`config.mk`:
```
export PLATFORM = ihp-sg13g2
export DESIGN_NAME = sd_spi_data_check
export DESIGN_NICKNAME = d
export VERILOG_FILES = /design/src/rtl/sd_spi_data_check.sv
export SDC_FILE = /design/constraint.sdc
export NUM_CORES = 1
export LEC_CHECK = 0
export BUFFER_PORTS_ARGS = -buffer_cell sg13g2_buf_4
export CAP_MARGIN = 20
export CELL_PAD_IN_SITES_DETAIL_PLACEMENT = 1
export CELL_PAD_IN_SITES_GLOBAL_PLACEMENT = 2
export CORE_ASPECT_RATIO = 0.5
export CORE_MARGIN = 25
export CORE_UTILIZATION = 35
export CTS_CLUSTER_SIZE = 8
export DETAILED_ROUTE_END_ITERATION = 16
export GPL_ROUTABILITY_DRIVEN = 0
export PLACE_DENSITY = 0.9
export SYNTH_ARGS = -nofsm -noshare
export SYNTH_HDL_FRONTEND = slang
export SYNTH_SLANG_ARGS = --single-unit
```
`constraint.sdc`:
```
create_clock -name clk -period 1.7 [get_ports clk]
set_input_delay 0.34 -clock clk [delete_from_list [all_inputs] [get_ports clk]]
set_output_delay 0.34 -clock clk [all_outputs]
set_load 0.01 [all_outputs]
```
`src/rtl/sd_spi_data_check.sv`:
```
// Checks each sector read from the SD card against the pattern (seed + index) mod 256.
// Optional CRC16-CCITT trailer check is enabled by defining SD_CHECK_CRC16_EN.
module sd_spi_data_check #(
  parameter int unsigned BLOCK_BYTES = 512
) (
  input  logic        clk,
  input  logic        reset_n,
  input  logic        rd_start,
  input  logic [31:0] sector_addr,
  input  logic        rd_data_valid,
  input  logic [7:0]  rd_data,
  input  logic        rd_done,
  output logic        error_flag,
  output logic        check_busy,
  output logic [15:0] err_count,
  output logic [15:0] blocks_ok
);

  localparam int unsigned CNT_W = $clog2(BLOCK_BYTES + 1);

`ifdef SD_CHECK_CRC16_EN
  typedef enum logic [1:0] {IDLE = 2'd0, DATA = 2'd1, REPORT = 2'd2, CRC = 2'd3} state_e;
`else
  typedef enum logic [1:0] {IDLE = 2'd0, DATA = 2'd1, REPORT = 2'd2} state_e;
`endif

  state_e             state_q, state_d;
  logic [7:0]         seed_q, seed_d;
  logic [CNT_W-1:0]   byte_cnt_q, byte_cnt_d;
  logic               block_err_q, block_err_d;
  logic               error_flag_q, error_flag_d;
  logic [15:0]        err_count_q, err_count_d;
  logic [15:0]        blocks_ok_q, blocks_ok_d;
  logic               last_byte;
  logic [7:0]         expected;
  logic               unused_addr_hi;

`ifdef SD_CHECK_CRC16_EN
  logic [15:0]        crc_q, crc_d;
  logic               crc_idx_q, crc_idx_d;

  function automatic logic [15:0] crc16_byte(input logic [15:0] crc, input logic [7:0] data);
    logic [15:0] c;
    logic        fb;
    c = crc;
    for (int unsigned k = 0; k < 8; k++) begin
      fb = c[15] ^ data[7-k];
      c  = {c[14:0], 1'b0};
      if (fb) c = c ^ 16'h1021;
    end
    return c;
  endfunction
`endif

  assign unused_addr_hi = ^sector_addr[31:8];
  assign last_byte      = rd_data_valid && (byte_cnt_q == CNT_W'(BLOCK_BYTES - 1));
  assign expected       = seed_q + 8'(byte_cnt_q);

  always_comb begin
    state_d      = state_q;
    seed_d       = seed_q;
    byte_cnt_d   = byte_cnt_q;
    block_err_d  = block_err_q;
    error_flag_d = 1'b0;
    err_count_d  = err_count_q;
    blocks_ok_d  = blocks_ok_q;
`ifdef SD_CHECK_CRC16_EN
    crc_d        = crc_q;
    crc_idx_d    = crc_idx_q;
`endif
    case (state_q)
      IDLE: begin
        if (rd_start) begin
          seed_d      = sector_addr[7:0];
          byte_cnt_d  = '0;
          block_err_d = 1'b0;
`ifdef SD_CHECK_CRC16_EN
          crc_d       = '0;
          crc_idx_d   = 1'b0;
`endif
          state_d     = DATA;
        end
      end
      DATA: begin
        if (rd_data_valid) begin
          if (rd_data != expected) block_err_d = 1'b1;
          byte_cnt_d = byte_cnt_q + CNT_W'(1);
`ifdef SD_CHECK_CRC16_EN
          crc_d      = crc16_byte(crc_q, rd_data);
`endif
        end
`ifdef SD_CHECK_CRC16_EN
        // With the trailer enabled, rd_done on the last data byte still leaves the CRC missing.
        if (rd_done) begin
          block_err_d = 1'b1;
          state_d     = REPORT;
        end else if (last_byte) begin
          state_d = CRC;
        end
`else
        if (last_byte) begin
          state_d = REPORT;
        end else if (rd_done) begin
          block_err_d = 1'b1;
          state_d     = REPORT;
        end
`endif
      end
`ifdef SD_CHECK_CRC16_EN
      CRC: begin
        if (rd_data_valid) begin
          if (!crc_idx_q) begin
            if (rd_data != crc_q[15:8]) block_err_d = 1'b1;
            crc_idx_d = 1'b1;
          end else begin
            if (rd_data != crc_q[7:0]) block_err_d = 1'b1;
            state_d = REPORT;
          end
        end
        if (rd_done && !(rd_data_valid && crc_idx_q)) begin
          block_err_d = 1'b1;
          state_d     = REPORT;
        end
      end
`endif
      REPORT: begin
        error_flag_d = block_err_q;
        if (block_err_q) begin
          err_count_d = (err_count_q == 16'hFFFF) ? err_count_q : err_count_q + 16'd1;
        end else begin
          blocks_ok_d = (blocks_ok_q == 16'hFFFF) ? blocks_ok_q : blocks_ok_q + 16'd1;
        end
        state_d = IDLE;
      end
      default: state_d = IDLE;
    endcase
  end

  always_ff @(posedge clk or negedge reset_n) begin
    if (!reset_n) begin
      state_q      <= IDLE;
      seed_q       <= '0;
      byte_cnt_q   <= '0;
      block_err_q  <= 1'b0;
      error_flag_q <= 1'b0;
      err_count_q  <= '0;
      blocks_ok_q  <= '0;
`ifdef SD_CHECK_CRC16_EN
      crc_q        <= '0;
      crc_idx_q    <= 1'b0;
`endif
    end else begin
      state_q      <= state_d;
      seed_q       <= seed_d;
      byte_cnt_q   <= byte_cnt_d;
      block_err_q  <= block_err_d;
      error_flag_q <= error_flag_d;
      err_count_q  <= err_count_d;
      blocks_ok_q  <= blocks_ok_d;
`ifdef SD_CHECK_CRC16_EN
      crc_q        <= crc_d;
      crc_idx_q    <= crc_idx_d;
`endif
    end
  end

  assign error_flag = error_flag_q;
  assign check_busy = (state_q != IDLE);
  assign err_count  = err_count_q;
  assign blocks_ok  = blocks_ok_q;

endmodule

```
==> reports/results.ini, run 1 <==
[timing]
fin_crit_sh = 0.878
clock_period_minus_final_worst_setup_slack_ns = 1.49
tightest_slew_ns = 0.340
grt_setup_unrepaired = false
number_of_max_fanout_violations_in_the_final_report = 0
skew_ns = 0.00387
final-hold-violation-count = 0
drv_slew = 0
max-slew-margin-rel = 0.864
maxClockFrequency_ghz = 0.670
setup_viol_count_final = 0
timing.hold.ws_ns = 0.292
setup-tns-final_ns = 0

[floorplan]
initial_util = 0.366
core-area_um2 = 14400
die_area_um2 = 30500
i_o_pin_count = 79
die_width_um = 223
row_count = 22
die_y_um = 137
tapCellCount = 0

[synthesis]
yosys_warnings = 1
synthTopCellsByArea = sg13g2_dfrbpq_1 (50%), sg13g2_xnor2_1 (7.7%), sg13g2_mux2_1 (4.8%)
synth_sequential_area_ratio = 0.503
synthesis.nets = 346
synthDominantAreaCellType = sg13g2_dfrbpq_1
synth_top_area_frac = 0.503
syn_inst = 301
distinct_cell_type_count_of_the_synthesized_netlist = 29
netlist_area_um2 = 5260
syn_area_per_cell_um2 = 17.5
yosys_register_bits = 54

[routing]
via_per_inst = 6.07
detail_route.wl_per_cell_um = 28.3
drtAntennaViolNets = 0
postRouteWirelength_um = 10700
total_number_of_vias = 2308
route.detailed.drc = 0
drt_first_iter_violations = 97
drt_first_pass_iters = 4

[run]
max-cap-violations = 0

[place]
dp.cells = 369
portBuffers = 54
place.detailed.hpwl_um = 8680

[power_and_ir_drop]
powerDensity_nw_per_um2 = 621
power_leakage_nw = 509
p_switching_uw = 984
switching_share = 0.250
internal_power_mw = 2.95
seq_power_share = 0.575
clockPowerShare = 0.179
comb_power_share = 0.246
irDropWorstVdd_mv = 6.00

[final_layout]
fin_util = 0.440
nNetsFinal = 425
drive_above_1_share = 0.171
most_used_cells_in_the_layout_excluding_fill_and_tap_cells = sg13g2_dfrbpq_1 (54), sg13g2_buf_4 (54), sg13g2_nand2_1 (31)
stdcell_count = 380
antenna-diode-count = 0
area_delta_synth_final_pct = 20.4

[clocking]
postCtsSetupBuffers = 0
cts_made_buffers = 9
cts_repair_resize_count = 0
cts_num_sinks = 54
clk_transition_reported_paths_ns = 0.03
clk-insertion-delay-late_ns = 0.18
cts-hold-fix-buffers = 0
h-tree-depth = 3
tritoncts = done
cts_buffer_depth = 2
cts_root_buffer = sg13g2_buf_8

[worst_setup_path]
critical_path_depth = 6
crit_family = simple AND/OR/NAND/NOR gates
worst-r2r-cell-count = 6
startpoint_type = flip-flop
critPathMaxFanout = 6
cp_slowest_cell = sg13g2_or4_1
crit_type = reg -> reg
worstPathRequired_ns = 1.75
crit_buf_inv = 0
timing.critical_path.to_type = flip-flop
arrival_ns = 1.54
crit_chain = nand4_1 > or4_1 > o21ai_1 > nor4_1 > nand3_1 > xnor2_1
slowest_delay_ns = 0.28

[grt]
via_count_of_the_first_global_routing_pass = 2540
grt_start_max_net_pins = 9
global_route_wire_length_before_repair_um = 17300
grt_antenna_before_repair = 0
overflow = 0
gr-usage-all-layers = 0.0492

[worst_hold_path]
timing.hold.worst_path_depth = 1
worstHoldPathType = reg -> reg

[status]
status = completed

cell families (layout without fill, tap and decap cells):
group                  Yosys count  count (layout)  synth area share
multiplexers                    14              14            0.0483
flip-flops                      54              54             0.503
AO/OA/AOI/OAI                   47              47            0.0904
XOR/XNOR                        44              44             0.122
buffers and inverters           17              96            0.0276
AND/OR/NAND/NOR                125             125             0.209
worst paths after layout:
| path | startpoint | end | slack (ns) |
|---|---|---|---|
| setup / recovery | err_count[4]$_DFFE_PN0P_ | err_count[12]$_DFFE_PN0P_ | 0.21 |
| hold / removal | blocks_ok[11]$_DFFE_PN0P_ | blocks_ok[11]$_DFFE_PN0P_ | 0.29 |
| setup reg to reg | err_count[4]$_DFFE_PN0P_ | err_count[12]$_DFFE_PN0P_ | 0.21 |
| hold reg to reg | blocks_ok[11]$_DFFE_PN0P_ | blocks_ok[11]$_DFFE_PN0P_ | 0.29 |
| max in group asynchronous | reset_n | err_count[0]$_DFFE_PN0P_ | 0.84 |
| min in group asynchronous | reset_n | blocks_ok[14]$_DFFE_PN0P_ | 0.37 |
sequential cells by signal, summed over array words and instances (netlist names):
name         flops
seed_q           8
state_q          2
byte_cnt_q      10
err_count       16
blocks_ok       16
block_err_q      1
error_flag       1
per-layer routing:
| layer | vias to the layer above | GRT usage | wire length (um) |
|---|---|---|---|
| Metal1 | 1237 | - | - |
| Metal2 | 1062 | 0.139 | 6540 |
| Metal4 | 0 | 0 | 38 |
| Metal5 | - | 0 | 0 |
| Metal3 | 9 | 0.0682 | 4170 |
cells in the mapped netlist (all sizes together):
cell and n:
dfrbpq 54, nand2 31, xnor2 28, nor2 23, o21ai 21, xor2 16, mux2 14, nand3 14
a21oi 13, nor3 13, inv 10, nand4 10, a21o 8, and2 7, buf 7, nand2b 7
nor2b 7, and3 4, a221oi 3, or2 3, a22oi 2, nor4 2, and4 1, nand3b 1
or3 1, or4 1
metrics by stage:
stage / power, mW / cell area [um^2] / worst slack, ns
floorplan: 2.92 / 5260 / 0.413
global placement: 3.20 / 6100 / 0.261
detailed placement: 3.25 / 6100 / 0.214
CTS: 3.96 / 6330 / 0.184
global route: 4.14 / 6330 / 0.00630
finish: 3.93 / 6330 / 0.207
power by group through the flow:
| stage | registers, mW | clock network, mW | logic [mW] |
|---|---|---|---|
| 3_3_place_gp | 2.26 | 0 | 0.945 |
| 2_1_floorplan | 2.22 | 0 | 0.706 |
| 5_1_grt | 2.29 | 0.770 | 1.08 |
| 3_5_place_dp | 2.27 | 0 | 0.976 |
| 4_1_cts | 2.26 | 0.722 | 0.980 |
| 6_report | 2.26 | 0.705 | 0.967 |
area by class of cell:
| class | instances | area (um^2) |
|---|---|---|
| sequential | 54 | 2650 |
| inverter | 10 | 54.4 |
| clock inverter | 2 | 10.9 |
| timing repair buffer | 75 | 938 |
| clock buffer | 9 | 212 |
| fill | 976 | 8040 |
| multi-input combinational | 230 | 2470 |
Power figures use the tool's default switching activity.
==> inputs of run 2 (changes only) <==
- CORE_MARGIN: 25 -> unset
==> run 2 against run 1 <==
Net effect:
- utilization increased by 0.050 points
- non-clock buffer count increased by 1
- maximum frequency decreased by 1.7%
- largest power group unchanged
- first-iteration DRC count increased by 39%
- clock-buffer cell count unchanged
- register-to-register slack got worse by 0.03 ns
- sequential share of layout area about the same
- critical path depth unchanged
- power increased by 0.51%
- final area increased by 0.11%
- combinational power increased by 2.6%
- cell count increased by 0.26%
==> reports/results.ini, run 2 (synthesis results as in run 1) <==
[status]
status = completed

[clocking]
clk_transition_reported_paths_ns = 0.03  ; about the same
cts_root_buffer = sg13g2_buf_8
clk-insertion-delay-late_ns = 0.18  ; about the same
h-tree-depth = 3  ; unchanged
cts-hold-fix-buffers = 0  ; unchanged
postCtsSetupBuffers = 0  ; unchanged
tritoncts = done
cts_made_buffers = 9  ; unchanged
cts_num_sinks = 54  ; unchanged
cts_buffer_depth = 2  ; unchanged
cts_repair_resize_count = 0  ; unchanged

[routing]
drt_first_pass_iters = 4  ; unchanged
drt_first_iter_violations = 135  ; +39%
via_per_inst = 6.12  ; +0.69%
total_number_of_vias = 2330  ; +0.95%
detail_route.wl_per_cell_um = 27.8  ; -1.6%
drtAntennaViolNets = 0  ; unchanged
postRouteWirelength_um = 10600  ; -1.3%
route.detailed.drc = 0  ; unchanged

[floorplan]
die_width_um = 208  ; -6.7%
die_area_um2 = 25300  ; -17%
die_y_um = 122  ; -11%
core-area_um2 = 14400  ; unchanged
initial_util = 0.366  ; unchanged
i_o_pin_count = 79  ; unchanged
tapCellCount = 0  ; unchanged
row_count = 22  ; unchanged

[timing]
final-hold-violation-count = 0  ; unchanged
tightest_slew_ns = 0.325  ; -0.0152 ns
setup-tns-final_ns = 0  ; unchanged
maxClockFrequency_ghz = 0.659  ; -1.7%
max-slew-margin-rel = 0.870  ; +0.00608
clock_period_minus_final_worst_setup_slack_ns = 1.52  ; +0.0252 ns
fin_crit_sh = 0.893  ; +0.0148
skew_ns = 0.00472  ; +0.000850 ns
grt_setup_unrepaired = false
setup_ws_ns = 0.182  ; -0.0252 ns
number_of_max_fanout_violations_in_the_final_report = 0  ; unchanged
setup_viol_count_final = 0  ; unchanged
drv_slew = 0  ; unchanged

[place]
dp_slack_ns = 0.186  ; -0.0272 ns
portBuffers = 54  ; unchanged
place.detailed.hpwl_um = 8460  ; -2.5%
dp.cells = 370  ; +0.27%

[grt]
via_count_of_the_first_global_routing_pass = 2527  ; -0.51%
global_route_wire_length_before_repair_um = 16800  ; -2.7%
grt_antenna_before_repair = 0  ; unchanged
gr-usage-all-layers = 0.0586  ; +0.00937
overflow = 0  ; unchanged
grt_start_max_net_pins = 9  ; unchanged

[final_layout]
most_used_cells_in_the_layout_excluding_fill_and_tap_cells = sg13g2_dfrbpq_1 (54), sg13g2_buf_4 (54), sg13g2_nand2_1 (31)
stdcell_count = 381  ; +0.26%
drive_above_1_share = 0.171  ; -0.000449
fill_cells = 982  ; +0.61%
antenna-diode-count = 0  ; unchanged
nNetsFinal = 426  ; +0.24%
area_delta_synth_final_pct = 20.5

[worst_setup_path]
critPathMaxFanout = 6  ; unchanged
timing.critical_path.to_type = flip-flop
crit_family = simple AND/OR/NAND/NOR gates
crit_buf_inv = 0  ; unchanged
crit_chain = nand4_1 > or4_1 > o21ai_1 > nor4_1 > nand3_1 > xnor2_1
arrival_ns = 1.57  ; +0.03 ns
cp_slowest_cell = sg13g2_o21ai_1
worstPathRequired_ns = 1.75  ; about the same
crit_type = reg -> reg
slowest_delay_ns = 0.29  ; about the same
startpoint_type = flip-flop

[run]
max-cap-violations = 0  ; unchanged

[power_and_ir_drop]
powerDensity_nw_per_um2 = 624  ; +0.40%
power_leakage_nw = 505  ; -0.68%
irDropWorstVdd_mv = 12.3  ; +100%

[worst_hold_path]
worstHoldPathType = reg -> reg

[run 2: path summary, 6_finish.rpt]
check,cells past startpoint,from,slack (ns),to
max,6,err_count[0]$_DFFE_PN0P_,0.18,err_count[12]$_DFFE_PN0P_
min in group asynchronous,1,reset_n,0.37,seed_q[4]$_DFFE_PN0P_
max in group asynchronous,3,reset_n,0.81,err_count[3]$_DFFE_PN0P_
max reg2reg,6,err_count[0]$_DFFE_PN0P_,0.18,err_count[12]$_DFFE_PN0P_
min reg2reg,1,blocks_ok[5]$_DFFE_PN0P_,0.30,blocks_ok[5]$_DFFE_PN0P_
min,1,blocks_ok[5]$_DFFE_PN0P_,0.30,blocks_ok[5]$_DFFE_PN0P_
[run 2: per-layer routing]
| layer | up-vias | routed length [um] | global-route usage | share of wire |
|---|---|---|---|---|
| Metal1 | 1238 | - | - | - |
| Metal2 | 1077 | 6560 | 0.162 | 0.62 |
| Metal3 | 15 | 4000 | 0.0825 | 0.38 |
| Metal4 | 0 | 51 | 0 | 0.0048 |
| Metal5 | - | 0 | 0 | 0 |
[run 2: per-stage QoR]
stage	hold slack [ns]	instance area (um^2)	power, mW	util
after global placement	0.281	6110	3.20	0.425
after CTS	0.299	6330	3.98	0.441
after floorplan	0.272	5260	2.92	-
after global routing	0.314	6330	4.15	0.441
after detailed placement	0.288	6110	3.26	0.425
final	0.296	6330	3.95	0.441
[run 2: final cells by class]
class	instances	area, um^2	area share
clock buffers	9	212	0.0335
flip-flops and latches	54	2650	0.418
inverters	10	54.4	0.00859
multi-input cells	230	2470	0.389
repair buffers	76	945	0.149
clock inverters	2	10.9	0.00172
[run 2: power breakdown]
group	switching (mW)	total [mW]	internal, mW
combinational	0.490	0.992	0.503
sequential	0.200	2.25	2.05
clock	0.314	0.707	0.393
==> inputs of run 3 (changes only) <==
- REMOVE_ABC_BUFFERS: unset -> 1
==> run 3 against run 2 <==
Net effect:
- power decreased by 0.46%
- combinational power increased by 0.6%
- worst setup slack improved by 0.037 ns
- sequential share of layout area about the same
- clock skew decreased by 0.00098 ns
- final area about the same
- via count decreased by 0.73%
- non-clock buffer count increased by 1
- largest power group unchanged
- sequential power about the same
- clock power decreased by 1%
- critical path type unchanged
- clock-buffer cell count unchanged
- hold slack improved by 0.0012 ns
==> reports/results.ini, run 3 (synthesis results as in run 1) <==
[floorplan]
tapCellCount = 0  ; unchanged
die_area_um2 = 25300  ; unchanged
die_width_um = 208  ; unchanged
initial_util = 0.366  ; unchanged
i_o_pin_count = 79  ; unchanged
core-area_um2 = 14400  ; unchanged
row_count = 22  ; unchanged
die_y_um = 122  ; unchanged

[place]
portBuffers = 54  ; unchanged
place.detailed.hpwl_um = 8230  ; -2.7%

[clocking]
tritoncts = done
cts_repair_resize_count = 0  ; unchanged
cts_num_sinks = 54  ; unchanged
clk-insertion-delay-late_ns = 0.17  ; about the same
postCtsSetupBuffers = 0  ; unchanged
cts_root_buffer = sg13g2_buf_8
clk_transition_reported_paths_ns = 0.03  ; about the same
h-tree-depth = 3  ; unchanged
cts_buffer_depth = 2  ; unchanged
cts-hold-fix-buffers = 0  ; unchanged
cts_made_buffers = 9  ; unchanged

[grt]
overflow = 0  ; unchanged
global_route_wire_length_before_repair_um = 16200  ; -3.7%
via_count_of_the_first_global_routing_pass = 2480  ; -1.9%
grt_antenna_before_repair = 0  ; unchanged
grt_start_max_net_pins = 9  ; unchanged
gr-usage-all-layers = 0.0550  ; -0.00351

[worst_setup_path]
crit_buf_inv = 0  ; unchanged
crit_family = simple AND/OR/NAND/NOR gates
startpoint_type = flip-flop
slowest_delay_ns = 0.31  ; +0.02 ns
cp_slowest_cell = sg13g2_o21ai_1
timing.critical_path.to_type = flip-flop
worstPathRequired_ns = 1.74  ; about the same
crit_chain = nand4_1 > or4_1 > o21ai_1 > nor4_1 > nand3_1 > xnor2_1
critPathMaxFanout = 6  ; unchanged
worst-r2r-cell-count = 6  ; unchanged
arrival_ns = 1.52  ; -0.05 ns
crit_type = reg -> reg
critical_path_depth = 6  ; unchanged

[final_layout]
area_delta_synth_final_pct = 20.6  ; about the same
most_used_cells_in_the_layout_excluding_fill_and_tap_cells = sg13g2_dfrbpq_1 (54), sg13g2_buf_4 (54), sg13g2_nand2_1 (31)
drive_above_1_share = 0.168  ; -0.00306
antenna-diode-count = 0  ; unchanged
nNetsFinal = 427  ; +0.23%

[worst_hold_path]
worstHoldPathType = reg -> reg
timing.hold.worst_path_depth = 1  ; unchanged

[timing]
fin_crit_sh = 0.871  ; -0.0217
grt_setup_unrepaired = false
timing.hold.ws_ns = 0.297  ; +0.00122 ns
maxClockFrequency_ghz = 0.675  ; +2.5%
clock_period_minus_final_worst_setup_slack_ns = 1.48  ; -0.0369 ns
tightest_slew_ns = 0.344  ; +0.0186 ns
max-slew-margin-rel = 0.863  ; -0.00740
setup_viol_count_final = 0  ; unchanged
drv_slew = 0  ; unchanged
number_of_max_fanout_violations_in_the_final_report = 0  ; unchanged
final-hold-violation-count = 0  ; unchanged
setup-tns-final_ns = 0  ; unchanged
skew_ns = 0.00374  ; -0.000984 ns

[run]
max-cap-violations = 0  ; unchanged

[power_and_ir_drop]
powerDensity_nw_per_um2 = 620  ; -0.55%
irDropWorstVdd_mv = 6.04  ; -51%
power_leakage_nw = 506  ; +0.16%

[routing]
total_number_of_vias = 2313  ; -0.73%
via_per_inst = 6.05  ; -0.99%
postRouteWirelength_um = 10200  ; -4.0%
detail_route.wl_per_cell_um = 26.7  ; -4.2%
drt_first_pass_iters = 6  ; +2
route.detailed.drc = 0  ; unchanged
drt_first_iter_violations = 101  ; -25%
drtAntennaViolNets = 0  ; unchanged

[status]
status = completed

run 3: changes by cell type in the layout (fill, tap and decap cells not counted), sizes merged:
cell	previous run	this run
buf	85	86
run 3: metal layers:
metal	up-vias	global-route usage	wire, um
Metal1	1238	-	-
Metal2	1062	0.152	6170
Metal3	13	0.0777	3980
Metal4	0	0	42
Metal5	-	0	0
run 3: power by group:
part           switching (mW)  total, mW  internal, mW
sequential              0.187       2.24          2.05
clock                   0.303      0.697         0.393
combinational           0.493      0.998         0.506
run 3: metrics by stage:
stage	util	instances	worst slack [ns]	power, mW	area (um^2)
after floorplan	-	294	0.326	2.87	5170
after global placement	0.426	371	0.287	3.20	6120
after detailed placement	0.426	371	0.223	3.26	6120
after CTS	0.441	382	0.213	3.96	6340
after global routing	0.441	382	0.0825	4.14	6340
final	0.441	382	0.219	3.93	6340
run 3: path summary, 6_finish.rpt:
| path | to | slack [ns] | from |
|---|---|---|---|
| setup / recovery | err_count[12]$_DFFE_PN0P_ | 0.22 | err_count[4]$_DFFE_PN0P_ |
| hold / removal | blocks_ok[8]$_DFFE_PN0P_ | 0.30 | blocks_ok[8]$_DFFE_PN0P_ |
| setup reg to reg | err_count[12]$_DFFE_PN0P_ | 0.22 | err_count[4]$_DFFE_PN0P_ |
| hold reg to reg | blocks_ok[8]$_DFFE_PN0P_ | 0.30 | blocks_ok[8]$_DFFE_PN0P_ |
| max in group asynchronous | err_count[6]$_DFFE_PN0P_ | 0.80 | reset_n |
| min in group asynchronous | blocks_ok[13]$_DFFE_PN0P_ | 0.36 | reset_n |
run 3: cell type report:
class	instances	area, um^2
Timing Repair Buffer	77	951
Sequential cell	54	2650
Inverter	10	54.4
Fill cell	973	8030
Multi-Input combinational cell	230	2470
Clock inverter	2	10.9
Clock buffer	9	212
